`config.mk`:
```
export PLATFORM = asap7
export DESIGN_NAME = wb_trace_buffer
export DESIGN_NICKNAME = d
export VERILOG_FILES = /design/src/rtl/wb_trace_pkg.sv /design/src/rtl/wb_trace_mem.sv /design/src/rtl/wb_trace_buffer.sv
export SDC_FILE = /design/constraint.sdc
export NUM_CORES = 1
export LEC_CHECK = 0
export ABC_AREA = 1
export ABC_CLOCK_PERIOD_IN_PS = 384
export BUFFER_PORTS_ARGS = -buffer_cell BUFx4_ASAP7_75t_R
export CAP_MARGIN = 10
export CORE_MARGIN = 2
export CORE_UTILIZATION = 60
export CORNER = TC
export DETAILED_ROUTE_END_ITERATION = 16
export GPL_ROUTABILITY_DRIVEN = 0
export GPL_TIMING_DRIVEN = 0
export PLACE_DENSITY = 0.83
export SLEW_MARGIN = 20
export SYNTH_ARGS = -nofsm -noshare
export SYNTH_HDL_FRONTEND = slang
export SYNTH_SLANG_ARGS = --single-unit
```
`constraint.sdc`:
```
# times in ps, capacitances in fF
create_clock -name clk -period 384 [get_ports clk]
set_input_delay 38.4 -clock clk [delete_from_list [all_inputs] [get_ports clk]]
set_output_delay 38.4 -clock clk [all_outputs]
set_load 1 [all_outputs]
```
`src/rtl/wb_trace_pkg.sv`:
```
// Shared types for the writeback trace buffer.
// WB_TRACE_TIMESTAMP_EN adds a 32-bit cycle stamp to every entry.
package wb_trace_pkg;

  localparam int unsigned OVF_W      = 16;
  localparam int unsigned ENTRY_XLEN = 32;
  localparam int unsigned ENTRY_RA_W = 5;
  localparam int unsigned STAMP_W    = 32;

  typedef enum logic {
    TRACE_STOP = 1'b0,
    TRACE_RING = 1'b1
  } trace_mode_e;

  typedef struct packed {
    logic [ENTRY_XLEN-1:0] inst;
    logic [ENTRY_RA_W-1:0] addr;
    logic [ENTRY_XLEN-1:0] data;
`ifdef WB_TRACE_TIMESTAMP_EN
    logic [STAMP_W-1:0]    stamp;
`endif
  } entry_t;

endpackage

```
`src/rtl/wb_trace_mem.sv`:
```
// Trace entry storage: DEPTH x entry_t, one write port, one combinational read port.
module wb_trace_mem
  import wb_trace_pkg::*;
#(
  parameter int unsigned DEPTH = 16,
  parameter int unsigned AW    = $clog2(DEPTH)
) (
  input  logic          clk,
  input  logic          we,
  input  logic [AW-1:0] waddr,
  input  entry_t        wdata,
  input  logic [AW-1:0] raddr,
  output entry_t        rdata
);

  entry_t mem [DEPTH];

  always_ff @(posedge clk) begin
    if (we) begin
      mem[waddr] <= wdata;
    end
  end

  assign rdata = mem[raddr];

endmodule

```
`src/rtl/wb_trace_buffer.sv`:
```
// Writeback trace FIFO with STOP/RING overflow policy and saturating drop counter.
// Optional WB_TRACE_TIMESTAMP_EN stamps each entry with a free-running cycle count.
module wb_trace_buffer
  import wb_trace_pkg::*;
#(
  parameter int unsigned XLEN  = 32,
  parameter int unsigned DEPTH = 16,
  parameter int unsigned RA_W  = 5
) (
  input  logic                     clk,
  input  logic                     rst,
  input  logic                     clear,
  input  logic                     cap_en,
  input  logic                     mode,
  input  logic                     wb_we,
  input  logic [RA_W-1:0]          wb_addr,
  input  logic [XLEN-1:0]          wb_data,
  input  logic [XLEN-1:0]          wb_inst,
  output logic                     rd_valid,
  input  logic                     rd_ready,
  output entry_t                   rd_entry,
  output logic [$clog2(DEPTH):0]   count,
  output logic [OVF_W-1:0]         ovf_cnt
);

  localparam int unsigned PTR_W = $clog2(DEPTH);
  localparam int unsigned CNT_W = PTR_W + 1;

  logic [PTR_W-1:0] wr_ptr, wr_ptr_n;
  logic [PTR_W-1:0] rd_ptr, rd_ptr_n;
  logic [CNT_W-1:0] count_q, count_n;
  logic [OVF_W-1:0] ovf_q, ovf_n;
  logic             push_req, pop, full, mem_we;
  trace_mode_e      mode_e;
  entry_t           wr_entry;

  always_comb begin
    mode_e   = trace_mode_e'(mode);
    push_req = cap_en && wb_we && (wb_addr != '0);
    full     = (count_q == CNT_W'(DEPTH));
    pop      = (count_q != '0) && rd_ready;
    wr_ptr_n = wr_ptr;
    rd_ptr_n = rd_ptr;
    count_n  = count_q;
    ovf_n    = ovf_q;
    mem_we   = 1'b0;
    if (clear) begin
      wr_ptr_n = '0;
      rd_ptr_n = '0;
      count_n  = '0;
      ovf_n    = '0;
    end else begin
      if (pop) begin
        rd_ptr_n = rd_ptr + PTR_W'(1);
      end
      if (push_req) begin
        // Full with a same-cycle pop: the write lands in the slot being vacated.
        if (!full || pop) begin
          mem_we   = 1'b1;
          wr_ptr_n = wr_ptr + PTR_W'(1);
          if (!pop) begin
            count_n = count_q + CNT_W'(1);
          end
        end else begin
          if (ovf_q != '1) begin
            ovf_n = ovf_q + OVF_W'(1);
          end
          if (mode_e == TRACE_RING) begin
            mem_we   = 1'b1;
            wr_ptr_n = wr_ptr + PTR_W'(1);
            rd_ptr_n = rd_ptr + PTR_W'(1);
          end
        end
      end else if (pop) begin
        count_n = count_q - CNT_W'(1);
      end
    end
  end

  always_ff @(posedge clk or negedge rst) begin
    if (!rst) begin
      wr_ptr  <= '0;
      rd_ptr  <= '0;
      count_q <= '0;
      ovf_q   <= '0;
    end else begin
      wr_ptr  <= wr_ptr_n;
      rd_ptr  <= rd_ptr_n;
      count_q <= count_n;
      ovf_q   <= ovf_n;
    end
  end

`ifdef WB_TRACE_TIMESTAMP_EN
  logic [STAMP_W-1:0] stamp_q;

  always_ff @(posedge clk or negedge rst) begin
    if (!rst) begin
      stamp_q <= '0;
    end else begin
      stamp_q <= stamp_q + STAMP_W'(1);
    end
  end
`endif

  always_comb begin
    wr_entry       = '0;
    wr_entry.inst  = wb_inst;
    wr_entry.addr  = wb_addr;
    wr_entry.data  = wb_data;
`ifdef WB_TRACE_TIMESTAMP_EN
    wr_entry.stamp = stamp_q;
`endif
  end

  wb_trace_mem #(
    .DEPTH (DEPTH),
    .AW    (PTR_W)
  ) u_mem (
    .clk   (clk),
    .we    (mem_we),
    .waddr (wr_ptr),
    .wdata (wr_entry),
    .raddr (rd_ptr),
    .rdata (rd_entry)
  );

  assign rd_valid = (count_q != '0);
  assign count    = count_q;
  assign ovf_cnt  = ovf_q;

endmodule
```
==> results.py, run 1 <==
metrics = {
    "cts": {
        "clkLatencyLatePin_ps": 119,
        "cts-buffers-inserted": 60,
        "clock_path_buffers": 3,
        "cts_tree": "built",
        "root_buffer": "BUFx8",
        "clkTransAtPathRegs_ps": 23,
        "numClockSinks": 1133,
        "htree_levels": 2,
    },
    "sta": {
        "hold_violations": 0,
        "max_freq_mhz": 2070,
        "finalSetupViolCount": 1137,
        "grt_setup_unrepaired": "true",
        "period_needed_ps": 484,
        "setup_tns_ps": -34274,
        "finalWorstSetupSlack_ps": -99.7,
        "slew_viol_final": 0,
        "fin_crit_sh": 1.26,
        "worst_pin_slew_ps": 152,
        "slew_headroom": 0.525,
        "skew_ps": 15.4,
    },
    "synth": {
        "ys_types": 31,
        "synth-compound-area-share": 0.271,
        "yosys_warnings": 1,
        "syn_area_um2": 833,
        "avgSynthCellArea_um2": 0.124,
        "ys.flop_type": "DFFHQNx1",
        "synthArstFlopShare": 0.0256,
        "netlist_instances": 6720,
        "synthXorXnorAreaFrac": 0.00212,
        "synth.largest_area_cell": "DFFHQNx1",
        "synth_seq_cells": 1133,
        "synth_fa_ha_area_frac": 0.000490,
        "yosysSeqAreaShare": 0.400,
        "synth_top_area_frac": 0.387,
        "synthTopCellsByArea": "DFFHQNx1, AO21x1, OR3x1",
        "yosys.area_share.simple": 0.247,
        "synth_comb_area_leader": "compound AO/OA/AOI/OAI gates",
    },
    "die": {
        "die_w_um": 41.3,
        "start_util": 0.606,
        "rows": 137,
        "die_h_um": 41.3,
        "core_area_mm2": 0.00137,
        "fp.dieArea_mm2": 0.00170,
        "boundaryPins": 167,
    },
    "route": {
        "drtPass1Iterations": 5,
        "viasPerCell": 9.32,
        "routed_wl_mm": 30.5,
        "num_vias": 71500,
        "wl_per_cell_um": 3.98,
        "antenna_left": 0,
        "dr.first_iter.drc_count": 2199,
        "drc": 0,
    },
    "global_routing": {
        "grt_pass1_vias": 60500,
        "gr-total-overflow": 0,
        "grtUsageTotal": 0.202,
        "grt_max_degree": 30,
        "grt_pass1_wl_mm": 41.0,
    },
    "min_path": {
        "min_path_cells": 5,
        "hold_class": "input port to flop",
    },
    "finish": {
        "final_cells": 7674,
        "fill_cells": 6949,
        "area_delta_synth_final_pct": 11.6,
        "antenna-diode-count": 0,
        "drive_gt1_frac": 0.195,
        "nNetsFinal": 7362,
    },
    "pwr": {
        "ir_drop_mv": 7.21,
        "powerDensity_mw_per_mm2": 10600,
        "p_leak_nw": 953,
        "total_power_mw": 9.88,
    },
    "worst_setup_path": {
        "path_depth": 9,
        "cp-start-kind": "flop",
        "worstPathArrival_ps": 445,
        "critPathSlowestCell": "DFFASRHQNx1",
        "reg2reg_depth": 13,
        "path_cells": "BUFx6f > INVx8 > BUFx12f > BUFx12f > AO21x1 > AOI21x1 > OR3x1 > AO32x1 > BUFx4f",
        "critical-path-max-stage-delay_ps": 78,
        "endpoint_kind": "output pin",
        "crit_fanout": 10,
        "critPathTopFamily": "buffers and inverters",
        "crit_path_frequent_cell": "BUFx12f",
        "cp.buffers_inverters": 5,
        "crit_required_ps": 346,
        "crit_type": "flop to output pin",
    },
    "status": {
        "violations": "setup timing",
        "status": "finished with violations",
    },
    "placed_design": {
        "portBuffers": 166,
        "dp_cells": 7257,
        "hpwl_mm": 20.8,
    },
    "run": {
        "maxCapViolations": 0,
    },
}
-- path summary, 6_finish.rpt --
kind / start / to / slack [ps]
worst max-delay path: rd_ptr[1] / rd_entry[60] / -100
worst min-delay path: wb_inst[17] / u_mem.mem[14][54] / 4
worst max register to register: count[2] / u_mem.mem[7][9] / -47
worst min register to register: ovf_cnt[14] / ovf_cnt[14] / 62
max in group asynchronous: rst / ovf_cnt[11] / 337
min in group asynchronous: rst / count[0] / 6
-- cell families after synthesis --
kind of cell	after synthesis
xor gates and xnor gates	11
DFF	1133
other	1
AOI/OAI and AO/OA	2391
buffers and inverters	847
and+or+nand+nor	2335
adders and majority gates	2
-- cell type report --
cell class,instances,area (µm²),area share
multi-input combinational,4739,434,0.467
buffer,725,75.5,0.0812
clock buffer,103,25.0,0.0269
tap,343,10.0,0.0108
sequential,1133,333,0.358
inverter,121,5.98,0.00643
clock inverter,6,0.496,0.000533
timing repair buffer,475,44.5,0.0479
tie,29,1.27,0.00136
-- flip-flops by register name, summed over array words and instances (netlist names) --
| name | count |
|---|---|
| count | 5 |
| wr_ptr | 4 |
| u_mem.mem | 1104 |
| rd_ptr | 4 |
| ovf_cnt | 16 |
-- synth_stat cells, types with 10 or more instances --
cell type       n
AO21x1       1836
AO22x1         17
AND2x2         60
OA21x2         19
BUFx6f         83
BUFx3          38
DFFASRHQNx1    29
AOI21x1       446
OAI21x1        16
OR3x1        1022
NOR2x1        322
DFFHQNx1     1104
INVx1         117
NAND2x1       881
NAND3x1        10
AO32x1         54
AND3x1         28
BUFx2         594
-- per-stage QoR --
step / cell area [µm²] / setup slack (ps) / utilization / hold slack (ps)
6_report: 930 / -99.7 / 0.676 / 4.24
3_3_place_gp: 861 / -101 / 0.626 / 55.7
2_1_floorplan: 834 / 28.8 / - / 17.2
3_5_place_dp: 861 / -100 / 0.626 / 54.8
5_1_grt: 930 / -106 / 0.676 / 1.15
4_1_cts: 916 / -94.9 / 0.666 / 0.0525
-- repair_timing --
action | CTS | global route
gates cloned | 4 | 22
resized for setup | 388 | 212
pin swaps | 24 | 35
hold buffers | 249 | 2
endpoints found under the hold margin | 535 | 4
setup endpoints to repair | 1139 | 1147
setup buffers | 4 | 28
-- layout by cell type, fill, tap and decap left out, types with 10 or more instances in the layout --
| cell type | count |
|---|---|
| OR3x1 | 1022 |
| AO22x2 | 17 |
| BUFx4 | 134 |
| AOI21x1 | 446 |
| DFFASRHQNx1 | 29 |
| BUFx4f | 86 |
| NAND3x1 | 10 |
| BUFx10 | 17 |
| NOR2x1 | 322 |
| TIEHIx1 | 29 |
| AO32x1 | 54 |
| BUFx2 | 662 |
| BUFx3 | 144 |
| OA21x2 | 19 |
| BUFx6f | 121 |
| AND3x1 | 28 |
| INVx1 | 109 |
| DFFHQNx1 | 1104 |
| NAND2x1 | 881 |
| AND2x2 | 59 |
| BUFx16f | 56 |
| OAI21x1 | 16 |
| BUFx12f | 76 |
| AO21x1 | 1836 |
-- worst register-to-register path, stage delays in order, from the launching register on --
cell         delay, ps
DFFASRHQNx1         74
NAND2x1             28
NOR2x1              21
NAND2x1             21
NOR2x1              21
AOI21x1             20
BUFx6f              23
AND3x4              35
INVx6               32
BUFx6f              32
BUFx12f             20
BUFx6f              38
OR3x1               35
NAND2x1             13
-- power breakdown --
group	total, mW	internal, mW	switching, mW
sequential	3.97	3.81	0.157
combinational	3.28	1.51	1.76
clock	2.63	1.35	1.28
-- routing by layer --
| layer | wire [µm] | up-vias | part of all wire | global-route usage |
|---|---|---|---|---|
| M7 | 31 | - | 0.0010 | 0.00100 |
| M6 | 290 | 13 | 0.0095 | 0.0106 |
| M5 | 1870 | 140 | 0.061 | 0.0773 |
| M4 | 6520 | 1250 | 0.21 | 0.120 |
| M3 | 13600 | 8832 | 0.45 | 0.383 |
| M2 | 8170 | 37300 | 0.27 | 0.409 |
| M1 | - | 24000 | - | - |
Power figures use the tool's default switching activity.
==> run 2, diff against run 1 <==
--- a/config.mk
+++ b/config.mk
@@ -20,3 +20,4 @@
 export SYNTH_ARGS = -nofsm -noshare
 export SYNTH_HDL_FRONTEND = slang
 export SYNTH_SLANG_ARGS = --single-unit
+export TNS_END_PERCENT = 10
==> run 2 against run 1 <==
Final area down 0.25%. Fmax decreased by 0.63%. Final cell count barely moved. Sequential cell count unchanged. Critical path type unchanged. Total power barely moved. Critical endpoint unchanged. Register-to-register slack worse by 12 ps. Core utilization down 0.17 points. The flow still finishes with violations (setup timing). Count of clock-buffer cells in the layout is the same. Clock skew is 1.1 ps lower. Sequential share of layout area increased by 0.091 points.
==> results.py, run 2 (same netlist as run 1, synthesis figures left out) <==
metrics = {
    "status": {
        "status": "finished with violations",
        "violations": "setup timing",
    },
    "finish": {
        "nNetsFinal": 7359,
        "final_cell_mix": "AO21x1, DFFHQNx1, OR3x1",
        "fill_cells": 6983,
        "layout_commonest_cell": "AO21x1",
        "area_delta_synth_final_pct": 11.3,
        "fin_area_um2": 927,
        "largest_reg_flops": 1104,
        "antenna-diode-count": 0,
        "final_util": 0.675,
        "largest-register": "u_mem.mem",
        "drive_gt1_frac": 0.195,
    },
    "pwr": {
        "ir_drop_mv": 7.19,
        "powerDensity_mw_per_mm2": 10700,
        "p_leak_nw": 945,
    },
    "sta": {
        "period_needed_ps": 487,
        "hold_violations": 0,
        "finalSetupViolCount": 1134,
        "fin_crit_sh": 1.27,
        "slew_headroom": 0.525,
        "grt_setup_unrepaired": "true",
        "worst_pin_slew_ps": 152,
        "skew_ps": 14.2,
        "slew_viol_final": 0,
        "max_freq_mhz": 2050,
        "finalWorstSetupSlack_ps": -103,
    },
    "worst_setup_path": {
        "critPathSlowestCell": "DFFASRHQNx1",
        "critPathTopFamily": "buffers and inverters",
        "crit_fanout": 10,
        "cp.buffers_inverters": 5,
        "critical-path-max-stage-delay_ps": 78,
        "path_cells": "BUFx6f > INVx8 > BUFx12f > BUFx12f > AO21x1 > AOI21x1 > OR3x1 > AO32x1 > BUFx4f",
        "worstPathArrival_ps": 448,
        "crit_type": "flop to output pin",
        "endpoint_kind": "output pin",
        "cp-start-kind": "flop",
        "crit_path_frequent_cell": "BUFx12f",
        "crit_required_ps": 346,
    },
    "route": {
        "wl_m3_mm": 13.6,
        "wl_per_cell_um": 3.97,
        "num_vias": 71600,
        "wl_m4_mm": 6.44,
        "antenna_left": 0,
        "routed_wl_mm": 30.5,
        "viasPerCell": 9.33,
        "wirelength_m2_mm": 8.26,
        "dr.first_iter.drc_count": 2097,
        "drc": 0,
        "drtPass1Iterations": 5,
    },
    "cts": {
        "root_buffer": "BUFx8",
        "cts-buffers-inserted": 60,
        "clkLatencyLatePin_ps": 118,
        "clock_path_buffers": 3,
        "clkTransAtPathRegs_ps": 19,
        "numClockSinks": 1133,
        "cts_tree": "built",
        "htree_levels": 2,
    },
    "die": {
        "fp.dieArea_mm2": 0.00170,
        "die_w_um": 41.3,
        "start_util": 0.606,
        "die_h_um": 41.3,
        "rows": 137,
        "core_area_mm2": 0.00137,
        "boundaryPins": 167,
    },
    "global_routing": {
        "gr-total-overflow": 0,
        "grt_pass1_vias": 60500,
        "grt_pass1_wl_mm": 41.0,
        "grtUsageTotal": 0.202,
        "grt_max_degree": 30,
    },
    "run": {
        "maxCapViolations": 0,
    },
    "placed_design": {
        "portBuffers": 166,
        "hpwl_mm": 20.8,
        "dpl_cell_area_um2": 861,
        "place_ws_ps": -100,
    },
    "min_path": {
        "hold_class": "input port to flop",
    },
}
-- run 2: cell count changes in the layout (fill, tap and decap cells not counted), sizes merged --
cell  before   now
BUF     1303  1300
-- run 2: routing by layer --
metal  track usage  part of all wire
M2           0.409              0.27
M3           0.383              0.45
M4           0.120              0.21
M5          0.0773             0.060
M6          0.0106            0.0088
M7         0.00100            0.0013
-- run 2: area by class of cell --
| class | count | area (µm²) | area share |
|---|---|---|---|
| tap | 343 | 10.0 | 0.0108 |
| clock buffer | 103 | 25.0 | 0.0270 |
| clock inverter | 6 | 0.496 | 0.000535 |
| sequential | 1133 | 333 | 0.359 |
| multi-input combinational | 4739 | 434 | 0.468 |
| inverter | 121 | 5.95 | 0.00642 |
| buffer | 725 | 74.2 | 0.0800 |
| tie | 29 | 1.27 | 0.00137 |
| timing repair buffer | 472 | 43.4 | 0.0469 |
-- run 2: where the power goes --
part           internal [mW]  leakage (nW)  switching, mW  total (mW)
Combinational           1.51           666           1.77        3.28
Clock                   1.35          38.8           1.28        2.63
Sequential              3.81           241          0.157        3.97
Total                   6.67           945           3.20        9.88
-- run 2: worst paths after layout --
| check | slack (ps) | cells past startpoint | endpoint | start |
|---|---|---|---|---|
| max in group asynchronous | 336 | 5 | ovf_cnt[11] | rst |
| setup / recovery | -103 | 9 | rd_entry[60] | rd_ptr[1] |
| hold reg to reg | 62 | 1 | ovf_cnt[14] | ovf_cnt[14] |
| min in group asynchronous | 7 | 5 | count[0] | rst |
| setup reg to reg | -59 | 7 | u_mem.mem[13][35] | wr_ptr[2] |
| hold / removal | 7 | 5 | u_mem.mem[6][53] | wb_inst[16] |
-- run 2: per-stage QoR --
stage          total power, mW  TNS (ps)  hold WS, ps  instances
2_1_floorplan             6.09         0         17.2       6748
3_3_place_gp              6.94    -69825         55.7       7257
3_5_place_dp              6.96    -70833         54.8       7257
4_1_cts                   9.66    -38020       0.0525       7623
5_1_grt                   9.95    -43549         1.18       7671
6_report                  9.88    -38359         6.54       7671
-- run 2: what timing repair did --
| action | in CTS | in global routing |
|---|---|---|
| cloned | 4 | 19 |
| setup buffers | 4 | 28 |
| pin swaps | 24 | 33 |
| resized for setup | 388 | 165 |
| setup endpoints to repair | 1139 | 1147 |
| hold buffers | 249 | 2 |
| endpoints found under the hold margin | 535 | 4 |
-- run 2: tightest hold or removal path, cell delays in order --
cell	delay [ps]
BUFx2	15
BUFx2	17
BUFx4	24
BUFx2	23
AO21x1	22
==> run 3, diff against run 2 <==
--- a/config.mk
+++ b/config.mk
@@ -16,6 +16,7 @@
 export GPL_ROUTABILITY_DRIVEN = 0
 export GPL_TIMING_DRIVEN = 0
 export PLACE_DENSITY = 0.83
+export SETUP_SLACK_MARGIN = 30.0
 export SLEW_MARGIN = 20
 export SYNTH_ARGS = -nofsm -noshare
 export SYNTH_HDL_FRONTEND = slang
==> run 3 against run 2 <==
The run still ends with setup timing unresolved. Clock power about the same. Clock skew decreased by 0.56 ps. Total power increased by 1.1%. Sequential cell count unchanged. Worst setup slack improved by 1.5 ps. Worst hold slack got worse by 4.1 ps. Critical path depth increased by 1. Final area increased by 0.28%. Core utilization increased by 0.19 points. Global-route usage increased by 0.12 points. Critical endpoint is now rd_entry[64]. Largest cell class unchanged. Largest power group unchanged.
==> results.py, run 3 (same netlist as run 1, synthesis figures left out) <==
metrics = {
    "status": {
        "status": "finished with violations",
        "violations": "setup timing",
    },
    "sta": {
        "max_freq_mhz": 2060,
        "whs_ps": 2.49,
        "slew_viol_final": 0,
        "fin_crit_sh": 1.26,
        "skew_ps": 13.7,
        "period_needed_ps": 485,
        "finalWorstSetupSlack_ps": -101,
        "worst_pin_slew_ps": 158,
        "hold_violations": 0,
        "grt_setup_unrepaired": "true",
        "slew_headroom": 0.507,
        "finalSetupViolCount": 1139,
    },
    "cts": {
        "root_buffer": "BUFx8",
        "numClockSinks": 1133,
        "clock_path_buffers": 3,
        "htree_levels": 2,
        "clkTransAtPathRegs_ps": 18,
        "cts_tree": "built",
        "cts-buffers-inserted": 61,
        "clkLatencyLatePin_ps": 119,
    },
    "finish": {
        "final_cell_mix": "AO21x1, DFFHQNx1, OR3x1",
        "antenna-diode-count": 0,
        "fill_cells": 6943,
        "drive_gt1_frac": 0.195,
        "final_util": 0.677,
        "nNetsFinal": 7358,
        "fin_area_um2": 930,
        "layout_commonest_cell": "AO21x1",
        "seq_area_um2": 333,
        "multiInputGateArea_um2": 434,
        "largest-register": "u_mem.mem",
        "area_delta_synth_final_pct": 11.7,
        "largest_reg_flops": 1104,
    },
    "die": {
        "fp.dieArea_mm2": 0.00170,
        "die_h_um": 41.3,
        "core_area_mm2": 0.00137,
        "rows": 137,
        "start_util": 0.606,
        "die_w_um": 41.3,
        "boundaryPins": 167,
    },
    "min_path": {
        "hold_class": "input port to flop",
    },
    "route": {
        "num_vias": 72400,
        "antenna_left": 0,
        "wl_m4_mm": 6.64,
        "drtPass1Iterations": 5,
        "dr.first_iter.drc_count": 2046,
        "routed_wl_mm": 30.7,
        "viasPerCell": 9.43,
        "drc": 0,
        "wl_per_cell_um": 4.00,
        "wl_m3_mm": 13.9,
        "wirelength_m2_mm": 8.18,
    },
    "run": {
        "maxCapViolations": 0,
    },
    "placed_design": {
        "hpwl_mm": 20.8,
        "portBuffers": 166,
        "dpl_cell_area_um2": 861,
    },
    "global_routing": {
        "gr-total-overflow": 0,
        "grt_pass1_wl_mm": 41.2,
        "grt_util_m3": 0.390,
        "globalRoute.busiestLayer": "M2",
        "gr-usage-m2": 0.410,
        "grtUsageTotal": 0.203,
        "grt_util_m4": 0.125,
        "grt_max_degree": 30,
        "grt_pass1_vias": 60500,
    },
    "pwr": {
        "ir_drop_mv": 6.96,
        "powerDensity_mw_per_mm2": 10700,
        "p_leak_nw": 950,
    },
    "worst_setup_path": {
        "endpoint_kind": "output pin",
        "crit_fanout": 5,
        "crit_type": "flop to output pin",
        "cp-start-kind": "flop",
        "worstPathArrival_ps": 447,
        "crit_required_ps": 346,
    },
}
## run 3: area by class of cell
class                   instances  area share
clock inverters                17     0.00183
repair buffers                468      0.0472
clock buffers                  97      0.0263
inverters                     121     0.00635
repair inverters                1   0.0000941
flip-flops and latches       1133       0.358
plain buffers                 726      0.0814
well taps                     343      0.0108
tie cells                      29     0.00136
multi-input cells            4739       0.467
## run 3: layer usage
metal / part of all wire / up-vias
M1: - / 24000
M2: 0.27 / 37800
M3: 0.45 / 9005
M4: 0.22 / 1319
M5: 0.057 / 150
M6: 0.0063 / 13
M7: 0.00081 / -
## run 3: power breakdown
part / switching (mW) / internal [mW]
clock: 1.32 / 1.34
sequential: 0.157 / 3.81
combinational: 1.79 / 1.56
total: 3.27 / 6.71
## run 3: timing repair
action                                  4_1_cts  5_1_grt
gates resized for setup                     475      137
hold endpoints to repair                    602        2
pin swaps                                    16       43
endpoints found under the setup margin     1159     1185
setup buffers                                 5       23
hold buffers                                253        1
gates cloned                                 11       10
## run 3: path summary, 6_finish.rpt
kind / startpoint / cells past startpoint / slack (ps) / endpoint
setup reg to reg: count[2] / 11 / -69 / u_mem.mem[15][55]
min in group asynchronous: rst / 5 / 4 / count[0]
max in group asynchronous: rst / 5 / 335 / ovf_cnt[15]
hold / removal: wb_data[13] / 5 / 2 / u_mem.mem[14][13]
setup / recovery: rd_ptr[1] / 10 / -101 / rd_entry[64]
hold reg to reg: ovf_cnt[14] / 1 / 62 / ovf_cnt[14]
## run 3: worst max-delay path: stages, from the launching register on
cell	delay [ps]
DFFASRHQNx1	79
BUFx6f	36
INVx8	18
BUFx12f	24
BUFx12f	19
AO21x1	19
AO21x1	23
AND3x1	32
NOR2x1	13
AO22x2	34
BUFx6f	18
## run 3: metrics by stage
| step | power [mW] | cells | TNS (ps) | setup WS, ps |
|---|---|---|---|---|
| 2_1_floorplan | 6.09 | 6748 | 0 | 32.2 |
| 3_3_place_gp | 6.94 | 7257 | -69748 | -100 |
| 3_5_place_dp | 6.96 | 7257 | -73778 | -102 |
| 4_1_cts | 9.76 | 7640 | -46895 | -94.8 |
| 5_1_grt | 10.1 | 7674 | -51580 | -102 |
| 6_report | 9.98 | 7674 | -47455 | -101 |
